### src/rtl/ex_alu_stage.sv
// EX stage of the 16-bit datapath: ALU feeding a single-entry EX/MEM register with valid/ready and flush.
// Build option EX_OVF_DETECT_EN adds a registered signed-overflow flag; without it out_ovf is held at 0.
module ex_alu_stage #(
    parameter int WIDTH  = 16,
    parameter int REG_AW = 3,
    parameter int CTRL_W = 4
) (
    input  logic              clk,
    input  logic              rst,
    input  logic              flush,
    input  logic              in_valid,
    output logic              in_ready,
    input  logic [WIDTH-1:0]  in_a,
    input  logic [WIDTH-1:0]  in_b,
    input  logic [2:0]        in_op,
    input  logic [REG_AW-1:0] in_rd,
    input  logic [CTRL_W-1:0] in_ctrl,
    output logic              out_valid,
    input  logic              out_ready,
    output logic [WIDTH-1:0]  out_res,
    output logic              out_zero,
    output logic [WIDTH-1:0]  out_b,
    output logic [REG_AW-1:0] out_rd,
    output logic [CTRL_W-1:0] out_ctrl,
    output logic              out_ovf
);

    typedef enum logic {ST_EMPTY = 1'b0, ST_FULL = 1'b1} state_t;

    localparam logic [2:0] OP_AND = 3'b000;
    localparam logic [2:0] OP_OR  = 3'b001;
    localparam logic [2:0] OP_ADD = 3'b010;
    localparam logic [2:0] OP_SUB = 3'b011;
    localparam logic [2:0] OP_SLT = 3'b100;
    localparam logic [2:0] OP_NOR = 3'b101;
    localparam logic [2:0] OP_XOR = 3'b110;
    localparam logic [2:0] OP_PSB = 3'b111;

    state_t              state_r;
    state_t              state_nxt_s;
    logic                load_s;
    logic [WIDTH-1:0]    res_s;
    logic                ovf_s;
    logic [WIDTH-1:0]    res_r;
    logic                zero_r;
    logic [WIDTH-1:0]    b_r;
    logic [REG_AW-1:0]   rd_r;
    logic [CTRL_W-1:0]   ctrl_r;
    logic                ovf_r;

    // SLT is a true signed compare, so it stays correct where A-B would overflow.
    function automatic logic [WIDTH-1:0] alu_f(input logic [WIDTH-1:0] a,
                                               input logic [WIDTH-1:0] b,
                                               input logic [2:0]       op);
        logic [WIDTH-1:0] r;
        r = {WIDTH{1'b0}};
        case (op)
            OP_AND:  r = a & b;
            OP_OR:   r = a | b;
            OP_ADD:  r = a + b;
            OP_SUB:  r = a - b;
            OP_SLT:  r = {{(WIDTH-1){1'b0}}, ($signed(a) < $signed(b))};
            OP_NOR:  r = ~(a | b);
            OP_XOR:  r = a ^ b;
            OP_PSB:  r = b;
            default: r = b;
        endcase
        return r;
    endfunction

`ifdef EX_OVF_DETECT_EN
    function automatic logic ovf_f(input logic [WIDTH-1:0] a,
                                   input logic [WIDTH-1:0] b,
                                   input logic [WIDTH-1:0] r,
                                   input logic [2:0]       op);
        logic v;
        v = 1'b0;
        case (op)
            OP_ADD:  v = (a[WIDTH-1] == b[WIDTH-1]) && (r[WIDTH-1] != a[WIDTH-1]);
            OP_SUB:  v = (a[WIDTH-1] != b[WIDTH-1]) && (r[WIDTH-1] != a[WIDTH-1]);
            default: v = 1'b0;
        endcase
        return v;
    endfunction
`endif

    assign res_s = alu_f(in_a, in_b, in_op);
`ifdef EX_OVF_DETECT_EN
    assign ovf_s = ovf_f(in_a, in_b, res_s, in_op);
`else
    assign ovf_s = 1'b0;
`endif

    assign out_valid = (state_r == ST_FULL);
    assign in_ready  = ~out_valid | out_ready;

    // Next-state and load decision; flush overrides everything except reset.
    always_comb begin
        state_nxt_s = state_r;
        load_s      = 1'b0;
        if (flush) begin
            state_nxt_s = ST_EMPTY;
        end else begin
            case (state_r)
                ST_EMPTY: begin
                    if (in_valid) begin
                        load_s      = 1'b1;
                        state_nxt_s = ST_FULL;
                    end else begin
                        state_nxt_s = ST_EMPTY;
                    end
                end
                ST_FULL: begin
                    if (out_ready && in_valid) begin
                        load_s      = 1'b1;
                        state_nxt_s = ST_FULL;
                    end else if (out_ready) begin
                        state_nxt_s = ST_EMPTY;
                    end else begin
                        state_nxt_s = ST_FULL;
                    end
                end
                default: state_nxt_s = ST_EMPTY;
            endcase
        end
    end

    // State register.
    always_ff @(posedge clk) begin
        if (rst) begin
            state_r <= ST_EMPTY;
        end else begin
            state_r <= state_nxt_s;
        end
    end

    // EX/MEM payload; result and zero flag are captured from the same ALU output.
    always_ff @(posedge clk) begin
        if (rst) begin
            res_r  <= {WIDTH{1'b0}};
            zero_r <= 1'b0;
            b_r    <= {WIDTH{1'b0}};
            rd_r   <= {REG_AW{1'b0}};
            ctrl_r <= {CTRL_W{1'b0}};
            ovf_r  <= 1'b0;
        end else if (load_s) begin
            res_r  <= res_s;
            zero_r <= (res_s == {WIDTH{1'b0}});
            b_r    <= in_b;
            rd_r   <= in_rd;
            ctrl_r <= in_ctrl;
            ovf_r  <= ovf_s;
        end else begin
            res_r  <= res_r;
            zero_r <= zero_r;
            b_r    <= b_r;
            rd_r   <= rd_r;
            ctrl_r <= ctrl_r;
            ovf_r  <= ovf_r;
        end
    end

    assign out_res  = res_r;
    assign out_zero = zero_r;
    assign out_b    = b_r;
    assign out_rd   = rd_r;
    assign out_ctrl = ctrl_r;
    assign out_ovf  = ovf_r;

endmodule

### config.mk
export PLATFORM = ihp-sg13g2
export DESIGN_NAME = ex_alu_stage
export DESIGN_NICKNAME = d
export VERILOG_FILES = /design/src/rtl/ex_alu_stage.sv
export SDC_FILE = /design/constraint.sdc
export NUM_CORES = 1
export LEC_CHECK = 0
export BUFFER_PORTS_ARGS = -buffer_cell sg13g2_buf_2
export CORE_MARGIN = 17
export CORE_UTILIZATION = 55
export CTS_CLUSTER_DIAMETER = 80
export DETAILED_ROUTE_END_ITERATION = 12
export PLACE_DENSITY = 0.77
export SYNTH_ARGS = -nofsm -noshare
export SYNTH_HDL_FRONTEND = slang
export SYNTH_SLANG_ARGS = --single-unit
### constraint.sdc
create_clock -name clk -period 4.9 [get_ports clk]
set_input_delay 0.735 -clock clk [delete_from_list [all_inputs] [get_ports clk]]
set_output_delay 0.735 -clock clk [all_outputs]
set_load 0.005 [all_outputs]
==> metrics.txt, run 1 <==
Fillers=939; FMAX=0.3040 GHz; post-CTS sizing=0; Post-CTS Setup Inserts=0; crit start category=input port; Synth Register Bits=41; commonest non-fill, non-tap cell in the layout=nand2_1; Initial DRC Count=521; final core occ=0.6183; worst min path class=reg2reg; Worst Path Buf+Inv=2; I/O pin count=90; DR vias=5963; Inserted Diodes=0; # setup viols final=0; GRT Util Overall=0.1150; worst setup path category=in2reg; first-pass GRT wire length=35760 µm; global placer's final weighted congestion=0.5131; Final Critical Period=3.290 ns; max-fanout violation count=0; max cap viols=0; crit share post-route=0.6714; share of layout cells above drive strength 1=0.1308; fin nets=944; tap cells=0; Area contributors post-synth=dfrbpq_1, nand2_1, o21ai_1, a21oi_1, nor2_1; RSZ-0062 raised after global routing=false; post-synth top area share=0.2236; CTS clk-pin slew, worst paths=0.04 ns; Peak VDD IR=0.002334 V; placed cell area=0.009642 mm²; Skew-Pair Late Insertion Delay=0.22 ns; worst-path fanout max=8; status=completed; Worst-Margin Slew=0.4750 ns; data arrival time of the worst path=3.40 ns; Final Cell Area=0.009810 mm²; Data required, critical path=5.01 ns; die width=161.8 µm; largest net degree at the start of global routing=9; Die Area=0.02618 mm²; skew final=0.003290 ns; root buffer cell=buf_4; GR Overflow Total=0; Synth warnings=1; vias in the first global route=5596; die height=161.8 µm; core outline area=0.01587 mm²; hold buffers post-CTS=0; CTS tree=done; largest area contributor in the netlist=dfrbpq_1; PwrDens=91.00 mW/mm²; I/O Buffers=88; WL/cell=24.94 µm; Mapped Cells=760; clock sinks=41; antenna violations before repair=0; CP delay by family, top=compound AO/OA/AOI/OAI gates; Post-DP HPWL=18480 µm; Starting Density=0.5663; Cell variety after synth=41; H-Tree Depth=3; DRC=0; Syn Area/Cell=11.82 µm²; Slew Viols, Final=0; Post-Route Setup TNS=0 ns; Num CTS Buffers=9; Rows=33; slowest CP cell=o21ai_1; Hold Fails Final Rpt=0; power after layout=892.7 µW; Primary FF master, synth=dfrbpq_1; commonest cells after routing, fill and taps aside=nand2_1, buf_2, nor2_1, o21ai_1, a21oi_1; Via density=6.611; Setup crit end kind=register; slew margin rel.=0.8106; CP Cell Sequence=buf_2 -> buf_1 -> a22oi_1 -> o21ai_1 -> nand4_1 -> a221oi_1 -> o21ai_1 -> nand2b_2 -> a221oi_1 -> a21o_2 -> o21ai_1 -> a221oi_1 -> and4_1 -> and4_1 -> a21o_1; area grow syn2layout=9.188%; Synth Cell Area=0.008985 mm²; WL final=22500 µm; biggest cell delay along the critical path=0.31 ns; P_leak=0.4096 µW; post-route ant nets=0; buffer depth of the longest clock path=2; hold slack=0.3018 ns; sequential element share of the synthesized area=0.2236; drt first pass iters=5
cell usage after synthesis (5+ instances only):
| master | count |
|---|---|
| nand2_1 | 122 |
| nor2_1 | 85 |
| o21ai_1 | 77 |
| a21oi_1 | 75 |
| buf_1 | 41 |
| dfrbpq_1 | 41 |
| nor3_1 | 35 |
| a221oi_1 | 27 |
| nand3_1 | 24 |
| inv_1 | 21 |
| a21o_1 | 19 |
| a22oi_1 | 18 |
| buf_8 | 18 |
| nor2b_1 | 18 |
| xnor2_1 | 15 |
| and2_1 | 14 |
| nand2b_1 | 12 |
| nor4_1 | 12 |
| nand4_1 | 9 |
| or2_1 | 9 |
| mux2_1 | 8 |
| or4_1 | 8 |
| buf_2 | 6 |
| inv_2 | 6 |
| buf_4 | 5 |
power breakdown:
group / switching (µW) / internal [µW]
registers: 5.36 / 472
logic: 166 / 99.8
clock network: 77.1 / 71.7
metal layers:
metal | GRT usage | vias to the layer above | routed length, µm
Metal5 | 0 | - | 41
Metal4 | 0.005082 | 5 | 1797
Metal3 | 0.1793 | 344 | 10090
Metal2 | 0.2888 | 2705 | 10570
Metal1 | - | 2909 | -
metrics by stage:
step | instances | setup slack, ns
after floorplan | 800 | 2.174
after global placement | 886 | 1.639
after detailed placement | 886 | 1.510
after CTS | 902 | 1.736
after global routing | 902 | 1.484
final | 902 | 1.610
worst paths after layout:
| path | startpoint | endpoint | slack (ns) | depth (start not counted) |
|---|---|---|---|---|
| worst max register to register | out_valid$_SDFF_PP0_ | out_zero$_SDFFE_PP0P_ | 3.03 | 10 |
| worst min register to register | out_b[0]$_SDFFE_PP0P_ | out_b[0]$_SDFFE_PP0P_ | 0.30 | 2 |
| worst min-delay path | out_b[0]$_SDFFE_PP0P_ | out_b[0]$_SDFFE_PP0P_ | 0.30 | 2 |
| worst max-delay path | in_b[1] | out_zero$_SDFFE_PP0P_ | 1.61 | 15 |
registers in the layout, indices dropped and copies added (netlist names):
| name | cells |
|---|---|
| out_b | 16 |
| out_ctrl | 4 |
| out_rd | 3 |
| out_res | 16 |
| out_valid | 1 |
| out_zero | 1 |
kinds of logic after synthesis:
family | share of synthesized area
flip-flops | 0.2236
other | 0.001616
AND/OR/NAND/NOR | 0.3601
multiplexers | 0.01616
AO/OA/AOI/OAI | 0.2489
buffers and inverters | 0.1222
XOR/XNOR | 0.02747
worst min-delay path, stage by stage (launching register included):
cell and delay [ns]:
dfrbpq_1 0.18, nand2_1 0.03, a21oi_1 0.05
final cells by class:
type                    count  area (µm²)  share of cell area
multi-input cells         618        5864              0.5977
inverters                  27       157.9             0.01609
flip-flops and latches     41        2009              0.2047
tie cells                  42       304.8             0.03107
clock buffers               9       130.6             0.01332
clock inverters             7       38.10            0.003884
repair buffers            158        1306              0.1332
(Power assumes the default switching activity.)
==> run 2: changes to the inputs <==
- ABC_AREA: not set -> 1
- PLACE_DENSITY: 0.77 -> 0.81
- clock period: 4.9 -> 3.25 ns (I/O delays scaled with it)
==> run 2 against run 1 <==
  * Largest power group unchanged
  * Critical path type unchanged
  * Highest routed layer unchanged
  * Via count shrank 33%
  * Critical endpoint unchanged
  * Critical path depth grew 9
  * Power up 37%
  * Clock skew rose by 0.00099 ns
==> metrics.txt, run 2 <==
status=completed; WL/cell=20.77 µm; Hold Fails Final Rpt=0; Cell variety after synth=33; worst-path fanout max=5; post-CTS sizing=0; buffer depth of the longest clock path=2; crit start category=input port; core outline area=0.01133 mm²; data arrival time of the worst path=2.50 ns; power after layout=1225 µW; Net Switching=295.0 µW; Comb power frac=0.221; most numerous cell in the Yosys netlist=nand2_1; RSZ-0062 raised after global routing=false; Syn Area/Cell=11.36 µm²; die width=141.8 µm; I/O Buffers=88; Setup crit end kind=register; clock power share=0.183; Mapped Cells=562; clock sinks=41; Inserted Diodes=0; skew final=0.004284 ns; placed cell area=0.007470 mm²; Final Cell Area=0.007639 mm²; Synth Cell Area=0.006387 mm²; commonest cells after routing, fill and taps aside=inv_1, nand2_1, buf_2, nor2_1; Die Area=0.02010 mm²; drt first pass iters=5; Post-CTS Setup Inserts=0; slowest CP cell=xor2_1; Slew Viols, Final=0; Sequential Power Share=0.597; area grow syn2layout=19.60%; PwrDens=160.3 mW/mm²; CTS tree=done; CP Cell Sequence=buf_2 -> xor2_1 -> nand2_2 -> nand2_2 -> nand2_2 -> nand3_1 -> nand3_1 -> nand3_1 -> nand3_1 -> nand2_2 -> nand2_2 -> nand2_2 -> nand3_1 -> nand2_1 -> o21ai_1 -> nor2_1 -> nand2_1 -> nor2_2 -> nand2_2 -> nor2_2 -> nand2_2 -> nor2_2 -> nand3_1 -> a21oi_2; GRT Util Overall=0.1004; biggest cell delay along the critical path=0.22 ns; sequential element share of the synthesized area=0.3145; P_leak=0.2623 µW; cell repeated most along the worst path=nand2_2; synth cell count leaders=nand2_1, inv_1, nor2_1; final worst setup slack=0.8463 ns; post-synth top area share=0.3145; slew margin rel.=0.7860; pre-CTS WS=0.6904 ns; H-Tree Depth=3; WL final=14750 µm; share of layout cells above drive strength 1=0.2056; GR Overflow Total=0; Starting Density=0.5637; tap cells=0; largest area contributor in the netlist=dfrbpq_1; commonest non-fill, non-tap cell in the layout=inv_1; die height=141.8 µm; switch share=0.2409; Synth warnings=1; Synth Register Bits=41; DR vias=3968; hold buffers post-CTS=0; Skew-Pair Late Insertion Delay=0.22 ns; largest net degree at the start of global routing=9; # setup viols final=0; Final Critical Period=2.404 ns; post-route ant nets=0; Peak VDD IR=0.007636 V; Fillers=619; worst min path class=reg2reg; root buffer cell=buf_4; Rows=28; Data required, critical path=3.35 ns; I/O pin count=90; crit share post-route=0.7396; global placer's final weighted congestion=0.5228; max cap viols=0; Via density=5.589; fin nets=752; FMAX=0.4160 GHz; max-fanout violation count=0; vias in the first global route=3989; Area contributors post-synth=dfrbpq_1, nand2_1, a21oi_1, o21ai_1, inv_1; Num CTS Buffers=9; Int Pwr=929.3 µW; Primary FF master, synth=dfrbpq_1; Initial DRC Count=287; first-pass GRT wire length=23410 µm; CTS clk-pin slew, worst paths=0.04 ns; setup slack, reg-to-reg=1.32 ns; worst setup path category=in2reg; DRC=0; Worst-Margin Slew=0.5367 ns; Post-Route Setup TNS=0 ns; antenna violations before repair=0; Post-DP HPWL=12300 µm
[run 2: cell types whose count changed after synthesis, moves of 23 or more]
| cell | before | now |
|---|---|---|
| nor2_1 | 85 | 55 |
| o21ai_1 | 77 | 54 |
| inv_1 | 21 | 88 |
| nor3_1 | 35 | 8 |
| nand2_1 | 122 | 91 |
| nand2_2 | 0 | 34 |
[run 2: kinds of logic after synthesis]
logic type | count (synthesis) | synth area share
AO/OA/AOI/OAI | 140 | 0.2164
AND/OR/NAND/NOR | 259 | 0.3443
buffers and inverters | 115 | 0.1111
flip-flops | 41 | 0.3145
other | 2 | 0.002273
XOR/XNOR | 5 | 0.01136
[run 2: final timing paths]
| kind | start | endpoint | cells past startpoint |
|---|---|---|---|
| max | in_a[1] | out_zero$_SDFFE_PP0P_ | 24 |
| min reg2reg | out_ctrl[0]$_SDFFE_PP0P_ | out_ctrl[0]$_SDFFE_PP0P_ | 2 |
| min | out_ctrl[0]$_SDFFE_PP0P_ | out_ctrl[0]$_SDFFE_PP0P_ | 2 |
| max reg2reg | out_valid$_SDFF_PP0_ | out_zero$_SDFFE_PP0P_ | 19 |
[run 2: per-stage QoR]
stage          hold slack (ns)    util  std cells
2_1_floorplan           0.2734       -        602
3_5_place_dp            0.2780  0.6594        694
3_3_place_gp            0.2743  0.6594        694
6_report                0.2904  0.6742        710
4_1_cts                 0.2910  0.6742        710
5_1_grt                 0.3144  0.6742        710
[run 2: final cells by class]
class,count,area (µm²),share of cell area
clock buffers,9,130.6,0.01710
tie cells,42,304.8,0.03991
multi-input cells,404,3654,0.4784
clock inverters,7,38.10,0.004988
flip-flops and latches,41,2009,0.2629
repair buffers,117,1009,0.1321
inverters,90,493.5,0.06461
[run 2: worst max-delay path, delay by kind of cell]
family	cells	cell delay [ns]
AND/OR/NAND/NOR	20	1.56
buffers and inverters	1	0.08
AO/OA/AOI/OAI	2	0.15
XOR/XNOR	1	0.22
[run 2: metal layers]
layer	share of wire	GRT usage	vias up	wire, µm
Metal1	-	-	2113	-
Metal2	0.46	0.2376	1743	6820
Metal3	0.48	0.1698	109	7114
Metal4	0.053	0.001393	3	786
Metal5	0.0016	0	-	24
[run 2: power by group through the flow]
stage / logic [µW] / clock network, µW / registers, µW
6_report: 270 / 223 / 731
2_1_floorplan: 171 / 0 / 738
3_3_place_gp: 259 / 0 / 738
5_1_grt: 304 / 250 / 733
3_5_place_dp: 266 / 0 / 739
4_1_cts: 268 / 229 / 731
==> run 3: changes to the inputs <==
- ABC_AREA: 1 -> 0
- CORE_UTILIZATION: 55 -> 54
- PLACE_DENSITY: 0.81 -> 0.79
- clock period: 3.25 -> 2 ns (I/O delays scaled with it)
==> run 3 against run 2 <==
  * The run now ends with setup timing unresolved
  * Power is 94% higher
  * Design area is 51% higher
  * Clock power is 68% higher
  * Sequential power is 60% higher
  * First-iteration DRC count grew to 2.8 times the previous value
  * Global-route usage is 2.9 points higher
  * Hold slack worse by 0.069 ns
  * Wire length is 77% higher
  * Setup slack worse by 1.3 ns
  * Clock-buffer cell count stayed put
  * Critical endpoint unchanged
  * Largest power group unchanged
==> metrics.txt, run 3 (synthesized netlist as in run 1, its figures left out) <==
DR vias=6865; power after layout=2381 µW; first-pass GRT wire length=40620 µm; P_leak=0.3409 µW; antenna violations before repair=0; skew final=0.003125 ns; hold slack=0.2210 ns; die height=163.0 µm; setup slack, reg-to-reg=0.28 ns; die width=163.0 µm; max cap viols=0; Post-DP HPWL=20970 µm; Setup crit end kind=register; Final Critical Period=2.453 ns; Comb power frac=0.351; buffer depth of the longest clock path=2; Int Pwr=1694 µW; DRC=0; worst-path fanout max=5; area grow syn2layout=28.35%; Skew-Pair Late Insertion Delay=0.22 ns; FMAX=0.4077 GHz; H-Tree Depth=3; Inserted Diodes=0; Die Area=0.02657 mm²; clock sinks=41; Peak VDD IR=0.002732 V; status=finished with violations; Placed Cells=1045; commonest cells after routing, fill and taps aside=buf_1, nand2_1, buf_2, nor2_1, o21ai_1; Data required, critical path=2.11 ns; # setup viols final=10; root buffer cell=buf_4; Via density=6.327; failing checks=setup timing; worst min path class=in2reg; Slew Viols, Final=0; Post-Route Setup TNS=-2.409 ns; I/O Buffers=88; fin nets=1127; slew margin rel.=0.7870; Hold Fails Final Rpt=0; non-filler cells in the finished layout=1085; largest net degree at the start of global routing=9; GRT Util Overall=0.1295; I/O pin count=90; Num CTS Buffers=9; data arrival time of the worst path=2.56 ns; commonest non-fill, non-tap cell in the layout=buf_1; pre-CTS WS=-0.6459 ns; hold buffers post-CTS=0; Worst-Margin Slew=0.5342 ns; PwrDens=206.4 mW/mm²; global placer's final weighted congestion=0.5359; Initial DRC Count=809; GR Overflow Total=0; Sequential Power Share=0.491; Starting Density=0.5599; vias in the first global route=6316; WL/cell=24.03 µm; WL final=26080 µm; share of layout cells above drive strength 1=0.1677; switch share=0.2884; clock power share=0.157; max-fanout violation count=0; worst setup path category=in2reg; core outline area=0.01605 mm²; Rows=33; CTS tree=done; crit start category=input port; Net Switching=686.6 µW; crit share post-route=1.226; drt first pass iters=5; post-route ant nets=0; final worst setup slack=-0.4528 ns; CTS clk-pin slew, worst paths=0.05 ns; tap cells=0; RSZ-0062 raised after global routing=true
[run 3: layout make-up]
class | count | area [µm²]
clock buffer | 9 | 130.6
clock inverter | 7 | 38.10
fill | 840 | 4514
sequential | 41 | 2009
multi-input combinational | 618 | 6011
inverter | 27 | 157.9
tie | 42 | 304.8
timing repair buffer | 341 | 2881
[run 3: final timing paths]
| kind | end | depth (start not counted) | startpoint |
|---|---|---|---|
| min reg2reg | out_b[4]$_SDFFE_PP0P_ | 2 | out_b[4]$_SDFFE_PP0P_ |
| max reg2reg | out_zero$_SDFFE_PP0P_ | 10 | out_valid$_SDFF_PP0_ |
| min | out_valid$_SDFF_PP0_ | 2 | flush |
| max | out_zero$_SDFFE_PP0P_ | 18 | in_a[1] |
[run 3: critical path, cell delays in order]
cell and delay (ns):
buf_16 0.06, or2_2 0.13, a221oi_1 0.19, buf_2 0.15, nor4_2 0.05, nor4_2 0.23, buf_1 0.13, a21oi_2 0.08
o21ai_1 0.13, a221oi_1 0.11, buf_2 0.12, a221oi_1 0.17, buf_1 0.13, nor2_2 0.06, mux2_1 0.15, nor4_2 0.11
and4_1 0.18, a21o_1 0.09
[run 3: stage by stage]
step	utilization	area, µm²
2_1_floorplan	-	9275
3_3_place_gp	0.6805	10920
3_5_place_dp	0.6805	10920
4_1_cts	0.7120	11430
5_1_grt	0.7187	11530
6_report	0.7187	11530
[run 3: routing by layer]
metal | vias to the layer above | share of wire | routed length, µm | track usage
Metal1 | 3287 | - | - | -
Metal2 | 3058 | 0.50 | 13070 | 0.3559
Metal3 | 510 | 0.38 | 9861 | 0.1725
Metal4 | 10 | 0.12 | 3114 | 0.01220
Metal5 | - | 0.0011 | 28 | 0
[run 3: power by group through the flow]
stage | logic [µW] | clock network, µW | registers, µW
2_1_floorplan | 480 | 0 | 1180
3_3_place_gp | 721 | 0 | 1180
3_5_place_dp | 752 | 0 | 1180
4_1_cts | 796 | 380 | 1170
5_1_grt | 915 | 421 | 1170
6_report | 837 | 374 | 1170
[run 3: timing repair]
item | 4_1_cts | 5_1_grt
setup buffers | 32 | 10
resized for setup | 29 | 13
pin swaps | 43 | 31
endpoints found under the hold margin | 0 | 0
endpoints found under the setup margin | 10 | 11
